===== config.mk =====
export PLATFORM = ihp-sg13g2
export DESIGN_NAME = decode_stage
export DESIGN_NICKNAME = d
export VERILOG_FILES = /design/src/rtl/decode_stage_pkg.sv /design/src/rtl/decode_stage_reg_file.sv /design/src/rtl/decode_stage.sv
export SDC_FILE = /design/constraint.sdc
export NUM_CORES = 1
export LEC_CHECK = 0
export ABC_AREA = 1
export BUFFER_PORTS_ARGS = -buffer_cell sg13g2_buf_2
export CAP_MARGIN = 40
export CORE_ASPECT_RATIO = 1.1
export CORE_MARGIN = 17
export CORE_UTILIZATION = 35
export DETAILED_ROUTE_END_ITERATION = 12
export HOLD_SLACK_MARGIN = 0.03
export REMOVE_ABC_BUFFERS = 1
export SKIP_LAST_GASP = 1
export SLEW_MARGIN = 10
export SYNTH_ARGS = -nofsm -noshare
export SYNTH_HDL_FRONTEND = slang
export SYNTH_HIERARCHICAL = 1
export SYNTH_SLANG_ARGS = --single-unit

===== constraint.sdc =====
create_clock -name clk -period 4.35 [get_ports clk]
set_input_delay 0 -clock clk [delete_from_list [all_inputs] [get_ports clk]]
set_output_delay 0 -clock clk [all_outputs]
set_load 0.005 [all_outputs]

===== src/rtl/decode_stage_pkg.sv =====
// Shared constants for the decode stage: operand widths, register count,
// special opcodes and the fixed instruction field layout.
package decode_stage_pkg;

  localparam int DATA_W  = 16;
  localparam int NREG    = 8;
  localparam int AW      = 3;
  localparam int INSTR_W = 16;
  localparam int COP_W   = 4;
  localparam int IMM_W   = 9;

  // Opcode whose B operand is the 9-bit immediate (A source is rd)
  localparam logic [COP_W-1:0] IMM_COP = 4'b0011;
  // Opcode treated as a bubble: never writes a register
  localparam logic [COP_W-1:0] NOP_COP = 4'b1111;

  // Instruction field positions (LSB of each field)
  localparam int COP_LSB = 12;
  localparam int RD_LSB  = 9;
  localparam int RA_LSB  = 6;
  localparam int RB_LSB  = 3;
  localparam int IMM_LSB = 0;

  function automatic logic [COP_W-1:0] f_cop(input logic [INSTR_W-1:0] instr);
    return instr[COP_LSB +: COP_W];
  endfunction

  function automatic logic [AW-1:0] f_rd(input logic [INSTR_W-1:0] instr);
    return instr[RD_LSB +: AW];
  endfunction

  function automatic logic [AW-1:0] f_ra(input logic [INSTR_W-1:0] instr);
    return instr[RA_LSB +: AW];
  endfunction

  function automatic logic [AW-1:0] f_rb(input logic [INSTR_W-1:0] instr);
    return instr[RB_LSB +: AW];
  endfunction

  function automatic logic [IMM_W-1:0] f_imm(input logic [INSTR_W-1:0] instr);
    return instr[IMM_LSB +: IMM_W];
  endfunction

endpackage


===== src/rtl/decode_stage_reg_file.sv =====
// 8x16 architectural register file: one write port, two combinational read
// ports, asynchronous clear of every entry.
module decode_stage_reg_file
  import decode_stage_pkg::*;
(
  input  logic              clk,
  input  logic              rst,
  input  logic              we,
  input  logic [AW-1:0]     waddr,
  input  logic [DATA_W-1:0] wdata,
  input  logic [AW-1:0]     raddr_a,
  input  logic [AW-1:0]     raddr_b,
  output logic [DATA_W-1:0] rdata_a,
  output logic [DATA_W-1:0] rdata_b
);

  // All entries flattened into one bus so each entry can live in its own
  // generate scope without sharing an array between processes.
  logic [NREG*DATA_W-1:0] entries;

  genvar gi;
  generate
    for (gi = 0; gi < NREG; gi++) begin : g_entry
      logic [DATA_W-1:0] entry_q;
      logic [DATA_W-1:0] entry_d;

      // Next value: take the writeback data when this entry is addressed
      always_comb begin
        entry_d = entry_q;
        if (we && (waddr == AW'(gi))) begin
          entry_d = wdata;
        end
      end

      // Entry storage, cleared asynchronously
      always_ff @(posedge clk or posedge rst) begin
        if (rst) begin
          entry_q <= '0;
        end else begin
          entry_q <= entry_d;
        end
      end

      assign entries[gi*DATA_W +: DATA_W] = entry_q;
    end
  endgenerate

  assign rdata_a = entries[int'(raddr_a)*DATA_W +: DATA_W];
  assign rdata_b = entries[int'(raddr_b)*DATA_W +: DATA_W];

endmodule


===== src/rtl/decode_stage.sv =====
// Decode stage: latches one instruction per enabled cycle, decodes it, reads
// the register file and forwards from the ALU stage and the writeback port.
module decode_stage
  import decode_stage_pkg::*;
(
  input  logic              clk,
  input  logic              reset,
  input  logic              enable_decode,
  input  logic [15:0]       instruction,
  input  logic              instr_valid,
  input  logic              wb_we,
  input  logic [2:0]        wb_addr,
  input  logic [15:0]       wb_data,
  input  logic              alu_we,
  input  logic [2:0]        alu_dest,
  input  logic [15:0]       alu_result,
  output logic [15:0]       regA,
  output logic [15:0]       regB,
  output logic [3:0]        cop,
  output logic [2:0]        destReg_addr,
  output logic              we,
  output logic [8:0]        inmediate
);

  logic [INSTR_W-1:0] ir_q;
  logic [INSTR_W-1:0] ir_d;
  logic               valid_q;
  logic               valid_d;

  logic [AW-1:0]      src_a;
  logic [AW-1:0]      src_b;
  logic [DATA_W-1:0]  rf_a;
  logic [DATA_W-1:0]  rf_b;

  // Operand source priority: ALU stage result, then same-cycle writeback,
  // then the stored register value. r0 is an ordinary register here.
  function automatic logic [DATA_W-1:0] pick_operand(
    input logic [AW-1:0]     src,
    input logic              f_alu_we,
    input logic [AW-1:0]     f_alu_dest,
    input logic [DATA_W-1:0] f_alu_result,
    input logic              f_wb_we,
    input logic [AW-1:0]     f_wb_addr,
    input logic [DATA_W-1:0] f_wb_data,
    input logic [DATA_W-1:0] f_rf
  );
    if (f_alu_we && (f_alu_dest == src)) begin
      return f_alu_result;
    end else if (f_wb_we && (f_wb_addr == src)) begin
      return f_wb_data;
    end else begin
      return f_rf;
    end
  endfunction

  // Instruction register next state: load when the stage is enabled
  always_comb begin
    ir_d    = ir_q;
    valid_d = valid_q;
    if (enable_decode) begin
      ir_d    = instruction;
      valid_d = instr_valid;
    end
  end

  // Instruction register; reset leaves a NOP encoding with valid cleared
  always_ff @(posedge clk or posedge reset) begin
    if (reset) begin
      ir_q    <= {NOP_COP, {(INSTR_W-COP_W){1'b0}}};
      valid_q <= 1'b0;
    end else begin
      ir_q    <= ir_d;
      valid_q <= valid_d;
    end
  end

  // Field decode; an invalid slot is presented to the ALU as a NOP
  always_comb begin
    cop          = valid_q ? f_cop(ir_q) : NOP_COP;
    destReg_addr = f_rd(ir_q);
    inmediate    = f_imm(ir_q);
    we           = valid_q && (cop != NOP_COP);
    // The immediate form operates in place on rd, so A comes from rd
    src_a        = (cop == IMM_COP) ? f_rd(ir_q) : f_ra(ir_q);
    src_b        = f_rb(ir_q);
  end

  decode_stage_reg_file u_reg_file (
    .clk     (clk),
    .rst     (reset),
    .we      (wb_we),
    .waddr   (wb_addr),
    .wdata   (wb_data),
    .raddr_a (src_a),
    .raddr_b (src_b),
    .rdata_a (rf_a),
    .rdata_b (rf_b)
  );

  // Operand bypass; B is produced for the immediate form too and the ALU
  // stage simply ignores it
  always_comb begin
    regA = pick_operand(src_a, alu_we, alu_dest, alu_result,
                        wb_we, wb_addr, wb_data, rf_a);
    regB = pick_operand(src_b, alu_we, alu_dest, alu_result,
                        wb_we, wb_addr, wb_data, rf_b);
  end

endmodule


==> parameters.txt <==
Parameter                              Value

CTS
  Buffer cell driving the clock tree root    buf_8
  CTS Buf Count    49
  Number of setup buffers added after CTS    0
  Sink count of the clock tree    145
  Depth of the CTS H-tree    5
  Insertion delay of the later-clocked pin in the worst-skew pair    0.37 ns
  CTS tree    done
  Number of gates resized after cts    0
  Clock slew at reported path FFs    0.03 ns
  Hold buffer count at cts    55
  Max Buffers Root-to-Sink    3

Worst setup path
  Setup crit start kind    flip-flop
  Required time worst endpoint    4.35 ns
  Kind of critical path    reg -> out
  Worst Path Max Fanout    8
  Worst Path Arrival    2.60 ns
  CP endpoint kind    primary output

Outcome
  Run status    finished, violations left
  Failing checks    max-fanout violations

Synthesis
  Cells taking the most area after synthesis    dfrbpq_1 39%, nand2_1 24%, o21ai_1 7.6%
  Post-synthesis cell type count    25
  Synth warn    4
  Mean cell area of the mapped netlist    12.21 um2
  Prevailing post-synth register cell    dfrbpq_1
  Leading cell type by number of instances after synthesis    nand2_1
  Register area share after synthesis    39.27%
  Most used standard cells in the synthesized netlist    606 x nand2_1, 158 x inv_1, 152 x o21ai_1, 145 x dfrbpq_1, 133 x nand3_1
  Portion of synthesized cell area occupied by the leading cell type    39.27%
  Library cell with the largest summed area after synthesis    dfrbpq_1
  Post-Synthesis Cell Area    0.01809 mm2
  Synthesized instance count    1,482
  Count of state elements after synthesis    145

Routing
  Number of detailed-route iterations in the first pass    4
  Initial DRC count    554
  Detailed-route vias per instance    5.747
  Post-detailed-routing wire length    43.11 mm
  Post-route DRC    0
  Routed vias    10,074
  Average wire per standard cell    24.59 um
  Antenna viol nets, final    0

Timing
  Final Hold Viols    0
  Final Cycle Share    59.88%
  Layout Skew    0 ns
  Tightest slew margin relative to the limit    78.54%
  Setup repair after global routing missed its margin    false
  Worst-Margin Slew    0.5381 ns
  Highest achievable clock rate    0.3839 GHz
  Final TNS setup    0 ns
  Number of max-fanout violations in the final report    1
  Total count of max-transition violations in the final report    0
  Endpoints failing setup    0
  Min Tclk post-route    2.605 ns

Global routing
  Initial antenna violation count    0
  Total routing resource utilization after global routing    8.332%
  Metal2 global-route usage    19.45%
  Most heavily used metal layer in global routing    Metal2
  Global-route wire length before repair    66.85 mm
  Global route overflow    0
  Vias in the first global route    10,219
  Metal4 Track Usage GR    0.5813%
  Metal3 Usage GRT    13.88%
  Largest net degree at the start of global routing    17

Place
  Cell area after placement    0.01875 mm2
  Half-perimeter wire length of the detailed placement result    33.23 mm
  Final RePlAce weighted congestion    0.5809
  Number of I/O port buffers    108

Floorplanning
  Overall die width    250.8 um
  Placeable core region    0.05073 mm2
  Number of top-level pins    109
  Tap cells    0
  Die outline area    0.06832 mm2
  Initial Utilization    35.66%
  Height of the die    272.4 um
  Num rows    62

Cells and area
  Filler Cell Count    3,261
  Antenna diode count    0
  Final Cell Area    0.02124 mm2
  Layout net count    1,800
  Layout-stage area growth over the synthesis result    17.40%
  Area used by multi-input combinational logic    0.008704 mm2
  Sequential standard cell area    0.007103 mm2
  Share of post-route cells with drive strength above 1    11.12%

Pwr
  Peak supply drop    12.24 mV
  Lkg Pwr    1955 nW
  Pwr Density    222.6 mW/mm2

Hold path
  Class of the tightest hold or removal check    in -> reg

Flow run
  MaxCap Viol Count    0
[worst max-delay path: stages (launching register included)]
cell and delay [ns]:
dfrbpq_1 0.25, nand3_1 0.13, nor2_2 0.14, nand2_2 0.09, nand2_2 0.08, buf_1 0.17
buf_1 0.19, buf_1 0.17, buf_1 0.19, buf_1 0.19, nor2_1 0.07, nor2b_1 0.07
nand2_1 0.06, nand2_1 0.04, nand2_1 0.05, nand2_1 0.05, nand2b_1 0.07, nand3_1 0.08
nand2_1 0.05, buf_2 0.08
[flip-flops by register name, summed over array words and instances, names as in the netlist]
name                        count
ir_q                           16
u_reg_file/g_entry.entry_q    128
valid_q                         1
[layout make-up]
cell class                      instances  area share [%]
Multi-Input combinational cell       1072           40.98
Sequential cell                       145           33.45
Timing Repair Buffer                  308           13.80
Clock buffer                           49           7.082
Inverter                              164           4.306
Clock inverter                         15          0.3845
[logic make-up (layout without fill, tap and decap cells)]
kind of cell | Yosys count | count (layout) | synth area share, %
muxes | 8 | 8 | 0.8024
AOI/OAI and AO/OA | 175 | 175 | 8.806
DFF | 145 | 145 | 39.27
buffers and inverters | 265 | 536 | 12.62
and+or+nand+nor | 885 | 885 | 38.18
xor gates and xnor gates | 4 | 4 | 0.3210
[path summary, 6_finish.rpt]
kind                                                   start                                end  slack [ns]  depth (start not counted)
max                                                  valid_q                            regA[4]        1.75                         19
min                                            enable_decode                            ir_q[8]        0.14                          4
max reg2reg                                          ir_q[6]                            ir_q[6]        3.47                          3
min reg2reg                u_reg_file/g_entry[5].entry_q[10]  u_reg_file/g_entry[5].entry_q[10]        0.29                          2
max in group asynchronous                              reset   u_reg_file/g_entry[6].entry_q[4]        2.87                          8
min in group asynchronous                              reset                            ir_q[4]        0.29                          3
[power breakdown]
group | internal [W] | total [W] | switching, W
Clock | 0.00110 | 0.00159 | 0.000487
Sequential | 0.00210 | 0.00218 | 0.0000801
Combinational | 0.000388 | 0.000962 | 0.000574
[cells in the final DEF (no fill, tap or decap), types with 10 or more instances in the layout]
cell	count
nand2_1	606
inv_1	173
o21ai_1	152
dfrbpq_1	145
buf_1	145
nand3_1	133
buf_2	108
nor2_1	72
dlygate4sd3_1	55
nor2b_1	34
buf_8	33
a21oi_1	22
buf_16	16
nand2_2	14
nand2b_2	10
[routing by layer]
| metal | vias to the layer above | wire length (um) |
|---|---|---|
| Metal3 | 279 | 19750 |
| Metal5 | - | 1 |
| Metal2 | 4595 | 21220 |
| Metal4 | 2 | 2138 |
| Metal1 | 5198 | - |
[per-stage QoR]
stage / worst slack (ns) / hold slack (ns) / power (W) / utilization, % / instances
3_5_place_dp: 2.149 / 0.1405 / 0.003104 / 36.96 / 1634
4_1_cts: 1.742 / 0.09780 / 0.004735 / 41.86 / 1753
3_3_place_gp: 2.221 / 0.1397 / 0.003087 / 36.96 / 1634
2_1_floorplan: 1.953 / 0.07184 / 0.002763 / - / 1381
6_report: 1.745 / 0.1377 / 0.004728 / 41.86 / 1753
5_1_grt: 1.454 / 0.1235 / 0.004940 / 41.86 / 1753
(Power assumes the default switching activity.)
